===== src/rtl/pwm_duty_ramp_pkg.sv =====
// Shared PWM definitions: duty width, default ramp pacing and ramp FSM states.
package pwm_duty_ramp_pkg;

    localparam int unsigned DUTY_W               = 8;
    localparam int unsigned PERIODS_PER_STEP_DEF = 4;

    typedef enum logic [1:0] {
        IDLE,
        RAMP_UP,
        RAMP_DOWN
    } ramp_state_e;

endpackage


===== src/rtl/pwm_duty_ramp_period_timer.sv =====
// Free-running PWM period counter with end-of-period and start-of-period decode.
module pwm_period_timer
    import pwm_duty_ramp_pkg::*;
(
    input  logic clkin_i,
    input  logic reset_i,
    output logic boundary_o,
    output logic period_start_o
);

    logic [DUTY_W-1:0] pcnt_q;
    logic [DUTY_W-1:0] pcnt_d;

    always_comb begin
        pcnt_d = pcnt_q + 1'b1;
    end

    always_ff @(posedge clkin_i or posedge reset_i) begin
        if (reset_i) begin
            pcnt_q <= '0;
        end else begin
            pcnt_q <= pcnt_d;
        end
    end

    assign boundary_o     = (pcnt_q == '1);
    assign period_start_o = (pcnt_q == '0);

endmodule


===== src/rtl/pwm_duty_ramp.sv =====
// Ramps the PWM duty toward a requested target, one step every PERIODS_PER_STEP periods.
module pwm_duty_ramp
    import pwm_duty_ramp_pkg::*;
#(
    parameter int unsigned PERIODS_PER_STEP = PERIODS_PER_STEP_DEF
) (
    input  logic              clkin,
    input  logic              reset,
    input  logic [DUTY_W-1:0] target_duty,
    input  logic [DUTY_W-1:0] step_size,
    input  logic              target_valid,
    output logic              target_ready,
    output logic [DUTY_W-1:0] duty_cycle,
    output logic              ramp_busy,
    output logic              period_start
);

    localparam logic [DUTY_W-1:0] DIV_LAST = DUTY_W'(PERIODS_PER_STEP - 1);

    ramp_state_e       state_q, state_d;
    logic [DUTY_W-1:0] duty_q, duty_d;
    logic [DUTY_W-1:0] tgt_q, tgt_d;
    logic [DUTY_W-1:0] stp_q, stp_d;
    logic [DUTY_W-1:0] div_q, div_d;
    logic              boundary;
    logic [DUTY_W:0]   up_sum;
    logic [DUTY_W-1:0] dn_gap;
    logic [DUTY_W-1:0] duty_step;

    pwm_period_timer u_timer (
        .clkin_i        (clkin),
        .reset_i        (reset),
        .boundary_o     (boundary),
        .period_start_o (period_start)
    );

    // 9-bit sum keeps the ramp-up clamp correct near 255; the down gap is only used when duty_q > tgt_q.
    always_comb begin
        up_sum    = {1'b0, duty_q} + {1'b0, stp_q};
        dn_gap    = duty_q - tgt_q;
        duty_step = duty_q;
        if (state_q == RAMP_UP) begin
            duty_step = (up_sum > {1'b0, tgt_q}) ? tgt_q : up_sum[DUTY_W-1:0];
        end else if (state_q == RAMP_DOWN) begin
            duty_step = (dn_gap <= stp_q) ? tgt_q : duty_q - stp_q;
        end
    end

    always_comb begin
        state_d = state_q;
        duty_d  = duty_q;
        tgt_d   = tgt_q;
        stp_d   = stp_q;
        div_d   = div_q;
        case (state_q)
            IDLE: begin
                if (target_valid) begin
                    tgt_d = target_duty;
                    stp_d = (step_size == '0) ? DUTY_W'(1) : step_size;
                    div_d = '0;
                    if (target_duty > duty_q) begin
                        state_d = RAMP_UP;
                    end else if (target_duty < duty_q) begin
                        state_d = RAMP_DOWN;
                    end
                end
            end
            RAMP_UP, RAMP_DOWN: begin
                if (boundary) begin
                    if (div_q == DIV_LAST) begin
                        div_d  = '0;
                        duty_d = duty_step;
                        if (duty_step == tgt_q) begin
                            state_d = IDLE;
                        end
                    end else begin
                        div_d = div_q + 1'b1;
                    end
                end
            end
            default: state_d = IDLE;
        endcase
    end

    always_ff @(posedge clkin or posedge reset) begin
        if (reset) begin
            state_q <= IDLE;
            duty_q  <= '0;
            tgt_q   <= '0;
            stp_q   <= DUTY_W'(1);
            div_q   <= '0;
        end else begin
            state_q <= state_d;
            duty_q  <= duty_d;
            tgt_q   <= tgt_d;
            stp_q   <= stp_d;
            div_q   <= div_d;
        end
    end

    assign duty_cycle   = duty_q;
    assign target_ready = (state_q == IDLE);
    assign ramp_busy    = (state_q != IDLE);

endmodule


===== config.mk =====
export PLATFORM = asap7
export DESIGN_NAME = pwm_duty_ramp
export DESIGN_NICKNAME = d
export VERILOG_FILES = /design/src/rtl/pwm_duty_ramp_pkg.sv /design/src/rtl/pwm_duty_ramp_period_timer.sv /design/src/rtl/pwm_duty_ramp.sv
export SDC_FILE = /design/constraint.sdc
export NUM_CORES = 1
export LEC_CHECK = 0
export ABC_AREA = 0
export CELL_PAD_IN_SITES_DETAIL_PLACEMENT = 1
export CELL_PAD_IN_SITES_GLOBAL_PLACEMENT = 2
export CORE_MARGIN = 1
export CORE_UTILIZATION = 43
export CORNER = WC
export DETAILED_ROUTE_END_ITERATION = 6
export DONT_BUFFER_PORTS = 1
export GPL_TIMING_DRIVEN = 0
export PLACE_DENSITY_LB_ADDON = 0.1
export RECOVER_POWER = 100
export SETUP_SLACK_MARGIN = 40.0
export SLEW_MARGIN = 20
export SYNTH_ARGS = -nofsm -noshare
export SYNTH_HDL_FRONTEND = slang
export SYNTH_SLANG_ARGS = --single-unit

===== constraint.sdc =====
# times in ps, capacitances in fF
create_clock -name clkin -period 1190 [get_ports clkin]
set_input_delay 0 -clock clkin [delete_from_list [all_inputs] [get_ports clkin]]
set_output_delay 0 -clock clkin [all_outputs]
set_load 2 [all_outputs]

==> impl_metrics.env, run 1 <==
export IMPL_status="finished clean"
export IMPL_die_h_um=13.89
export IMPL_min_period_ps=1120
export IMPL_hpwl_um=1270
export IMPL_crit_type="flip-flop to flip-flop"
export IMPL_cts_root_buffer="BUFx4"
export IMPL_grt_overflow=0
export IMPL_yosysTopAreaCellShare_pct=26.18
export IMPL_syn2layout_area_growth_pct=16.64
export IMPL_rsz0062_at_grt="false"
export IMPL_drive_gt1_share_pct=44.29
export IMPL_drtAntennaViolNets=0
export IMPL_vias_per_cell=7.494
export IMPL_ir_drop_mv=1.142
export IMPL_route_m4_wl_um=116
export IMPL_wl_per_cell_um=2.497
export IMPL_htreeDepth=2
export IMPL_track_usage_pct=10.57
export IMPL_slew_viol_final=0
export IMPL_tns_ps=0
export IMPL_worst_slew_pin_slew_ps=159.2
export IMPL_reg2reg_slack_ps=70
export IMPL_cp_top_family="compound AO/OA/AOI/OAI gates"
export IMPL_cts_tree="done"
export IMPL_cts_sinks=42
export IMPL_drc_errors=0
export IMPL_period_share_pct=94.09
export IMPL_cap_violations=0
export IMPL_drt_iter0_drc=162
export IMPL_final_nets=604
export IMPL_async_reset_ff_share_pct=100.0
export IMPL_cts_buffer_depth=2
export IMPL_drt_pass1_iter_count=4
export IMPL_worstRegToRegCells=17
export IMPL_synth_main_ff_cell="DFFASRHQNx1"
export IMPL_setup_viol_count_final=0
export IMPL_crit_arrival_ps=1202
export IMPL_cts_setup_buffers=0
export IMPL_worstSetupEndpointType="flip-flop"
export IMPL_start_util_pct=44.29
export IMPL_max_slew_margin_pct=50.25
export IMPL_worst_path_stages=17
export IMPL_start_kind="flip-flop"
export IMPL_synth_largest_area_cell="DFFASRHQNx1"
export IMPL_yosys_warnings=1
export IMPL_wl_m3_um=868
export IMPL_critPathBufInv=3
export IMPL_portBuffers=0
export IMPL_p_total_uw=255.7
export IMPL_p_per_area_mw_per_mm2=3605
export IMPL_core_area_um2=137.3
export IMPL_synth_area_leaders="DFFASRHQNx1 (26%), XNOR2x2 (6.6%), OA21x2 (6.2%)"
export IMPL_required_ps=1272
export IMPL_synthCells=459
export IMPL_numCtsBuffers=5
export IMPL_clock_latency_ps=85
export IMPL_m2_length_um=639
export IMPL_cp_max_fo=7
export IMPL_clkTransAtPathRegs_ps=43
export IMPL_pin_count=30
export IMPL_yosysSeqAreaShare_pct=26.18
export IMPL_dr_total_vias=4976
export IMPL_slowest_stage="DFFASRHQNx1"
export IMPL_die_area_um2=193.0
export IMPL_routed_wl_um=1658
export IMPL_finClkSkew_ps=7.043
export IMPL_synth_avg_cell_area_um2=0.1325
export IMPL_die_w_um=13.89
export IMPL_gp_congestion=0.6042
export IMPL_grt_pass1_wl_um=2551
export IMPL_min_path_type="input port to asynchronous set/reset pin"
export IMPL_fmax_mhz=893.1
export IMPL_antenna_cells=0
export IMPL_grt_pass1_vias=4661
export IMPL_hold_viol=0
export IMPL_ys_ff_latch=42
export IMPL_rows=43
export IMPL_slowest_delay_ps=139
export IMPL_power_leakage_nw=751.1
export IMPL_grt_max_degree=18
export IMPL_ys_types=45
export IMPL_synth_commonest_cells="DFFASRHQNx1 (42), OA21x2 (37), INVx1 (35), AO21x1 (34), NAND2x1 (30)"
export IMPL_mappedNetlistArea_um2=60.81
export IMPL_synth_most_common_cell="DFFASRHQNx1"
export IMPL_crit_chain="INVx1 > FAx1 > INVx1 > FAx1 > INVx1 > AO22x1 > AO222x2 > AO22x1 > AO22x1 > OA31x2 > NOR2x2 > AND4x1 > AOI211x1 > OA211x2 > OR4x1 > OR5x1 > AO221x1"
-- final cells by class --
cell class	instances	area, um2
well taps	86	2.508
repair buffers	70	5.103
plain buffers	24	2.085
multi-input cells	351	40.75
tie cells	42	1.837
flip-flops and latches	42	15.92
inverters	41	1.837
clock buffers	6	0.6853
clock inverters	2	0.2041
fillers	986	66.37
-- report_power, final --
part           switching (mW)  internal (mW)
clock network          0.0122        0.00904
logic                  0.0916         0.0985
registers             0.00788         0.0357
-- worst paths after layout --
check | from | endpoint
worst max-delay path | duty_cycle[1]$_DFFE_PP0P_ | state_q[0]$_DFFE_PP0P_
worst min-delay path | reset | tgt_q[0]$_DFFE_PP0P_
worst max register to register | duty_cycle[1]$_DFFE_PP0P_ | state_q[0]$_DFFE_PP0P_
worst min register to register | div_q[6]$_DFFE_PP0P_ | div_q[6]$_DFFE_PP0P_
max in group asynchronous | reset | stp_q[0]$_DFFE_PP1P_
min in group clkin | target_valid | tgt_q[6]$_DFFE_PP0P_
-- through the flow --
stage / utilization (%) / cells / setup WS [ps] / hold slack [ps] / cell area (um2)
2_1_floorplan: - / 500 / 208.0 / 14.85 / 62.61
3_3_place_gp: 47.42 / 586 / 129.6 / 14.95 / 65.11
3_5_place_dp: 47.76 / 588 / 119.6 / -10.49 / 65.58
4_1_cts: 52.02 / 664 / 114.6 / 0.4256 / 71.43
5_1_grt: 51.66 / 664 / 39.13 / 1.740 / 70.93
6_report: 51.66 / 664 / 70.28 / 0.8942 / 70.93
-- what timing repair did --
action,4_1_cts,5_1_grt
hold endpoints to repair,61,0
hold buffers,68,0
resized for setup,0,0
-- metal layers --
layer,GRT usage [%],vias to the layer above,part of all wire [%]
M7,0,-,0
M4,1.867,26,7.0
M1,-,1812,-
M3,23.28,259,52
M6,0,0,0
M2,23.89,2879,39
M5,1.905,0,2.0
-- cells in the final DEF (no fill, tap or decap), types with 2 or more instances in the layout --
master	Yosys	routed
FAx1	8	8
OR4x1	11	11
OR3x1	22	22
BUFx2	17	89
OA31x2	3	3
NAND3x1	2	2
AO21x1	34	34
AO22x1	6	7
AOI22x1	4	4
AND2x2	22	22
OA211x2	17	17
OAI22x1	2	2
OAI21x1	9	9
OA21x2	37	37
DFFASRHQNx1	42	42
OA221x2	2	2
MAJx2	13	13
BUFx6f	5	4
AOI21x1	9	9
AO221x1	6	6
AOI221x1	2	2
AO222x2	2	2
NOR3x1	3	3
NOR2x1	12	12
XNOR2x2	25	25
OR2x2	9	9
AND3x1	14	14
BUFx4	0	5
NAND2x1	30	30
XOR2x2	15	15
AO32x1	6	6
AND4x1	11	11
XNOR2x1	4	4
OA22x2	3	3
TIEHIx1	1	42
INVx1	35	39
-- registers in the layout (all words and copies together), names as in the netlist --
register        flops
duty_cycle          8
tgt_q               8
stp_q               8
div_q               8
state_q             2
u_timer.pcnt_q      8
-- worst reg2reg max path, stage delays in order (launching register included) --
cell and delay [ps]:
DFFASRHQNx1 139, INVx1 89, FAx1 63, INVx1 36, FAx1 123, INVx1 39, AO22x1 45, AO222x2 71
AO22x1 43, AO22x1 47, OA31x2 53, NOR2x2 32, AND4x1 59, AOI211x1 28, OA211x2 67, OR4x1 55
OR5x1 80, AO221x1 50
-- cell families (layout without fill, tap and decap cells) --
| kind of cell | count (synthesis) | after routing | synth area share (%) |
|---|---|---|---|
| xor gates and xnor gates | 44 | 44 | 11.70 |
| adders and majority gates | 21 | 21 | 5.490 |
| AOI/OAI and AO/OA | 147 | 147 | 28.53 |
| buffers and inverters | 65 | 143 | 6.713 |
| and+or+nand+nor | 139 | 139 | 21.31 |
| other | 1 | 42 | 0.07193 |
| DFF | 42 | 42 | 26.18 |
No activity file was read; power rests on OpenSTA's default activity.
==> run 2: changes to the inputs <==
--- a/config.mk
+++ b/config.mk
@@ -9,12 +9,12 @@
 export CELL_PAD_IN_SITES_DETAIL_PLACEMENT = 1
 export CELL_PAD_IN_SITES_GLOBAL_PLACEMENT = 2
 export CORE_MARGIN = 1
-export CORE_UTILIZATION = 43
+export CORE_UTILIZATION = 30
 export CORNER = WC
 export DETAILED_ROUTE_END_ITERATION = 6
 export DONT_BUFFER_PORTS = 1
 export GPL_TIMING_DRIVEN = 0
-export PLACE_DENSITY_LB_ADDON = 0.1
+export PLACE_DENSITY_LB_ADDON = 0.12
 export RECOVER_POWER = 100
 export SETUP_SLACK_MARGIN = 40.0
 export SLEW_MARGIN = 20
==> impl_metrics.env, run 2 (synthesis results as in run 1) <==
export IMPL_status="finished clean"
export IMPL_dp_slack_ps=107.1
export IMPL_pin_count=30
export IMPL_tns_ps=0
export IMPL_cts_buffer_depth=2
export IMPL_numCtsBuffers=5
export IMPL_antenna_cells=0
export IMPL_core_area_um2=199.4
export IMPL_dr_total_vias=4822
export IMPL_die_h_um=16.24
export IMPL_cap_violations=0
export IMPL_slew_viol_final=0
export IMPL_track_usage_pct=8.291
export IMPL_drtAntennaViolNets=0
export IMPL_hold_viol=0
export IMPL_grt_pass1_vias=4524
export IMPL_htreeDepth=2
export IMPL_dp_cells=606
export IMPL_cp_max_fo=7
export IMPL_ir_drop_mv=0.6084
export IMPL_setup_ws_ps=83.62
export IMPL_grt_overflow=0
export IMPL_max_slew_margin_pct=49.83
export IMPL_worstSetupEndpointType="flip-flop"
export IMPL_drt_pass1_iter_count=4
export IMPL_syn2layout_area_growth_pct=17.67
export IMPL_clkTransAtPathRegs_ps=44
export IMPL_period_share_pct=92.97
export IMPL_required_ps=1277
export IMPL_fmax_mhz=903.9
export IMPL_worst_slew_pin_slew_ps=160.6
export IMPL_nFillCells=1201
export IMPL_cts_setup_buffers=0
export IMPL_vias_per_cell=7.060
export IMPL_clock_latency_ps=88
export IMPL_grt_max_degree=20
export IMPL_min_period_ps=1106
export IMPL_start_kind="flip-flop"
export IMPL_crit_type="flip-flop to flip-flop"
export IMPL_grt_pass1_wl_um=2643
export IMPL_wl_per_cell_um=2.615
export IMPL_p_per_area_mw_per_mm2=3586
export IMPL_portBuffers=0
export IMPL_mostFrequentLayoutCell="BUFx2"
export IMPL_routed_wl_um=1786
export IMPL_cts_sinks=42
export IMPL_p_total_uw=256.6
export IMPL_cts_root_buffer="BUFx4"
export IMPL_setup_viol_count_final=0
export IMPL_start_util_pct=30.50
export IMPL_cts_tree="done"
export IMPL_drive_gt1_share_pct=44.21
export IMPL_finClkSkew_ps=6.919
export IMPL_final_nets=605
export IMPL_rows=52
export IMPL_min_path_type="input port to flip-flop"
export IMPL_rsz0062_at_grt="false"
export IMPL_cts_resized=0
export IMPL_final_cells=683
export IMPL_mostFrequentLayoutCells="BUFx2 (89), DFFASRHQNx1 (42), TIEHIx1 (42)"
export IMPL_power_leakage_nw=754.9
export IMPL_hpwl_um=1360
export IMPL_die_area_um2=263.6
export IMPL_die_w_um=16.24
export IMPL_crit_arrival_ps=1194
export IMPL_gp_congestion=0.5612
export IMPL_drc_errors=0
export IMPL_drt_iter0_drc=106
==> run 2: cell types whose count changed in the layout (fill, tap and decap cells not counted), sizes merged <==
cell | previous run | this run
BUF | 100 | 101
==> run 2: area by class of cell <==
class	instances	area, um2	area share, %
Buffer	24	2.158	3.015
Clock buffer	6	0.7144	0.9984
Clock inverter	2	0.1895	0.2649
Inverter	41	1.837	2.567
Multi-Input combinational cell	351	40.69	56.87
Sequential cell	42	15.92	22.25
Tap cell	104	3.033	4.238
Tie cell	42	1.837	2.567
Timing Repair Buffer	71	5.176	7.233
==> run 2: what timing repair did <==
item / in CTS / in global routing
hold endpoints to repair: 61 / 0
hold buffers: 69 / 0
endpoints found under the setup margin: 0 / 0
==> run 2: power breakdown <==
| part | total, mW | internal (mW) | switching, mW | leakage, nW |
|---|---|---|---|---|
| sequential | 0.0437 | 0.0357 | 0.00792 | 94.8 |
| combinational | 0.191 | 0.0982 | 0.0917 | 644 |
| clock | 0.0223 | 0.00951 | 0.0128 | 15.7 |
| total | 0.257 | 0.143 | 0.112 | 755 |
==> run 2: routing by layer <==
metal	up-vias	share of wire, %	GRT usage [%]	wire [um]
M1	1813	-	-	-
M2	2805	42	19.34	754
M3	173	51	17.45	912
M4	31	4.6	1.524	82
M5	0	2.0	1.644	36
M6	0	0	0	0
M7	-	0	0	0
==> run 2: path summary, 6_finish.rpt <==
check,slack (ps),end,cells after the start,startpoint
worst max register to register,84,state_q[0]$_DFFE_PP0P_,17,duty_cycle[1]$_DFFE_PP0P_
worst max-delay path,84,state_q[0]$_DFFE_PP0P_,17,duty_cycle[1]$_DFFE_PP0P_
worst min register to register,90,div_q[6]$_DFFE_PP0P_,1,div_q[6]$_DFFE_PP0P_
max in group asynchronous,1009,stp_q[0]$_DFFE_PP1P_,7,reset
worst min-delay path,4,tgt_q[6]$_DFFE_PP0P_,4,target_valid
min in group asynchronous,17,duty_cycle[4]$_DFFE_PP0P_,6,reset
==> run 2: metrics by stage <==
step	area (um2)	utilization (%)	hold slack, ps
after floorplan	62.61	-	14.85
after global placement	65.64	32.92	15.16
after detailed placement	66.16	33.18	-13.09
after CTS	72.10	36.16	0.5651
after global routing	71.56	35.89	1.894
final	71.56	35.89	3.677
==> run 2: critical path: stages, from the launching register on <==
cell         delay (ps)
DFFASRHQNx1         139
INVx2                58
FAx1                 62
INVx1                33
FAx1                121
INVx1                41
AO22x1               46
AO222x2              71
AO22x1               43
AO22x1               46
OA31x2               51
NOR2x1               44
AND4x1               66
AOI211x1             29
OA211x2              67
OR4x1                55
OR5x1                80
AO221x1              50
==> run 3: changes to the inputs <==
==> constraint.sdc (replaced) <==
# times in ps, capacitances in fF
create_clock -name clkin -period 1336 [get_ports clkin]
set_input_delay 0 -clock clkin [delete_from_list [all_inputs] [get_ports clkin]]
set_output_delay 0 -clock clkin [all_outputs]
set_load 2 [all_outputs]
==> impl_metrics.env, run 3 (synthesis results as in run 1) <==
export IMPL_worst_path_stages=17
export IMPL_routed_wl_um=1786
export IMPL_mostFrequentLayoutCells="BUFx2 (89), DFFASRHQNx1 (42), TIEHIx1 (42)"
export IMPL_gp_congestion=0.5612
export IMPL_wl_per_cell_um=2.615
export IMPL_min_from="target_valid"
export IMPL_endpoint="state_q[0]$_DFFE_PP0P_"
export IMPL_fmax_mhz=878.2
export IMPL_crit_chain="INVx1 > FAx1 > INVx1 > FAx1 > INVx1 > AO22x1 > AO222x2 > AO22x1 > AO22x1 > OA31x2 > NOR2x1 > AND4x1 > AOI211x1 > OA211x2 > OR4x1 > OR5x1 > AO221x1"
export IMPL_hpwl_um=1360
export IMPL_pin_count=30
export IMPL_status="finished clean"
export IMPL_track_usage_pct=8.291
export IMPL_clkTransAtPathRegs_ps=44
export IMPL_crit_type="flip-flop to flip-flop"
export IMPL_p_per_area_mw_per_mm2=3196
export IMPL_grt_max_degree=20
export IMPL_period_share_pct=85.23
export IMPL_cp_max_fo=7
export IMPL_dr_total_vias=4822
export IMPL_grt_overflow=0
export IMPL_die_w_um=16.24
export IMPL_cts_buffer_depth=2
export IMPL_reg2reg_slack_ps=197
export IMPL_syn2layout_area_growth_pct=17.65
export IMPL_rows=52
export IMPL_worstRegToRegCells=17
export IMPL_start_util_pct=30.50
export IMPL_ir_drop_mv=0.5420
export IMPL_slowest_stage="DFFASRHQNx1"
export IMPL_nFillCells=1202
export IMPL_antenna_cells=0
export IMPL_max_slew_margin_pct=49.83
export IMPL_slew_viol_final=0
export IMPL_final_nets=605
export IMPL_min_path_type="input port to flip-flop"
export IMPL_rr_endpoint="state_q[0]$_DFFE_PP0P_"
export IMPL_cts_tree="done"
export IMPL_start_kind="flip-flop"
export IMPL_drtAntennaViolNets=0
export IMPL_die_area_um2=263.6
export IMPL_die_h_um=16.24
export IMPL_portBuffers=0
export IMPL_hold_viol=0
export IMPL_htreeDepth=2
export IMPL_min_period_ps=1139
export IMPL_worst_slew_pin_slew_ps=160.6
export IMPL_drc_errors=0
export IMPL_cap_violations=0
export IMPL_critPathBufInv=3
export IMPL_rsz0062_at_grt="false"
export IMPL_cts_root_buffer="BUFx4"
export IMPL_required_ps=1423
export IMPL_final_util_pct=35.88
export IMPL_setup_viol_count_final=0
export IMPL_grt_pass1_wl_um=2643
export IMPL_power_leakage_nw=754.0
export IMPL_cts_sinks=42
export IMPL_vias_per_cell=7.060
export IMPL_numCtsBuffers=5
export IMPL_finClkSkew_ps=6.919
export IMPL_drt_iter0_drc=106
export IMPL_worstSetupEndpointType="flip-flop"
export IMPL_mostFrequentLayoutCell="BUFx2"
export IMPL_crit_arrival_ps=1226
export IMPL_grt_pass1_vias=4524
export IMPL_drt_pass1_iter_count=4
export IMPL_cp_top_family="compound AO/OA/AOI/OAI gates"
export IMPL_core_area_um2=199.4
export IMPL_cts_resized=0
export IMPL_r2r_start="duty_cycle[1]$_DFFE_PP0P_"
export IMPL_slowest_delay_ps=140
export IMPL_worstSetupStartpoint="duty_cycle[1]$_DFFE_PP0P_"
export IMPL_clock_latency_ps=88
export IMPL_drive_gt1_share_pct=44.04
export IMPL_tns_ps=0
-- run 3: how the worst min path moves through the flow --
stage / cells past startpoint / endpoint / slack, ps
2_1_floorplan: 1 / tgt_q[3]$_DFFE_PP0P_ / 15
3_3_place_gp: 1 / stp_q[1]$_DFFE_PP0P_ / 15
3_5_place_dp: 1 / tgt_q[3]$_DFFE_PP0P_ / -13
4_1_cts: 4 / tgt_q[7]$_DFFE_PP0P_ / 0.6
5_1_grt: 4 / tgt_q[7]$_DFFE_PP0P_ / 2
6_report: 4 / tgt_q[6]$_DFFE_PP0P_ / 4
-- run 3: repair_timing --
| item | in CTS | in global routing |
|---|---|---|
| endpoints found under the hold margin | 61 | 0 |
| hold buffers | 69 | 0 |
| setup buffers | 0 | 0 |
-- run 3: tightest hold or removal path: cells and delay by family --
family | cells | cell delay [ps]
buffers and inverters | 2 | 58
AOI/OAI and AO/OA | 2 | 58
-- run 3: per-stage QoR --
step	setup WS [ps]	instances	power, mW	hold WS [ps]	instance area, um2
global route	151.9	683	0.2389	1.894	71.54
floorplan	354.0	500	0.1809	14.85	62.61
global placement	257.5	604	0.2016	15.16	65.64
finish	197.3	683	0.2287	3.677	71.54
detailed placement	253.1	606	0.2023	-13.09	66.16
CTS	245.3	683	0.2308	0.5651	72.10
-- run 3: layout make-up --
class                           count  area [um2]  area share, %
Buffer                             24       2.158          3.016
Clock buffer                        6      0.7144         0.9986
Clock inverter                      2      0.1895         0.2649
Inverter                           41       1.823          2.547
Multi-Input combinational cell    351       40.69          56.88
Sequential cell                    42       15.92          22.25
Tap cell                          104       3.033          4.239
Tie cell                           42       1.837          2.568
Timing Repair Buffer               71       5.176          7.235
-- run 3: power by group --
group          internal, mW  leakage (nW)  switching, mW
logic                0.0875           644         0.0817
registers            0.0318          94.8        0.00705
clock network       0.00847          15.7         0.0114
total                 0.128           754          0.100
-- run 3: metal layers --
layer / track usage [%] / vias to the layer above / wire (um)
M3: 17.45 / 173 / 912
M5: 1.644 / 0 / 36
M4: 1.524 / 31 / 82
M1: - / 1813 / -
M6: 0 / 0 / 0
M7: 0 / - / 0
M2: 19.34 / 2805 / 754
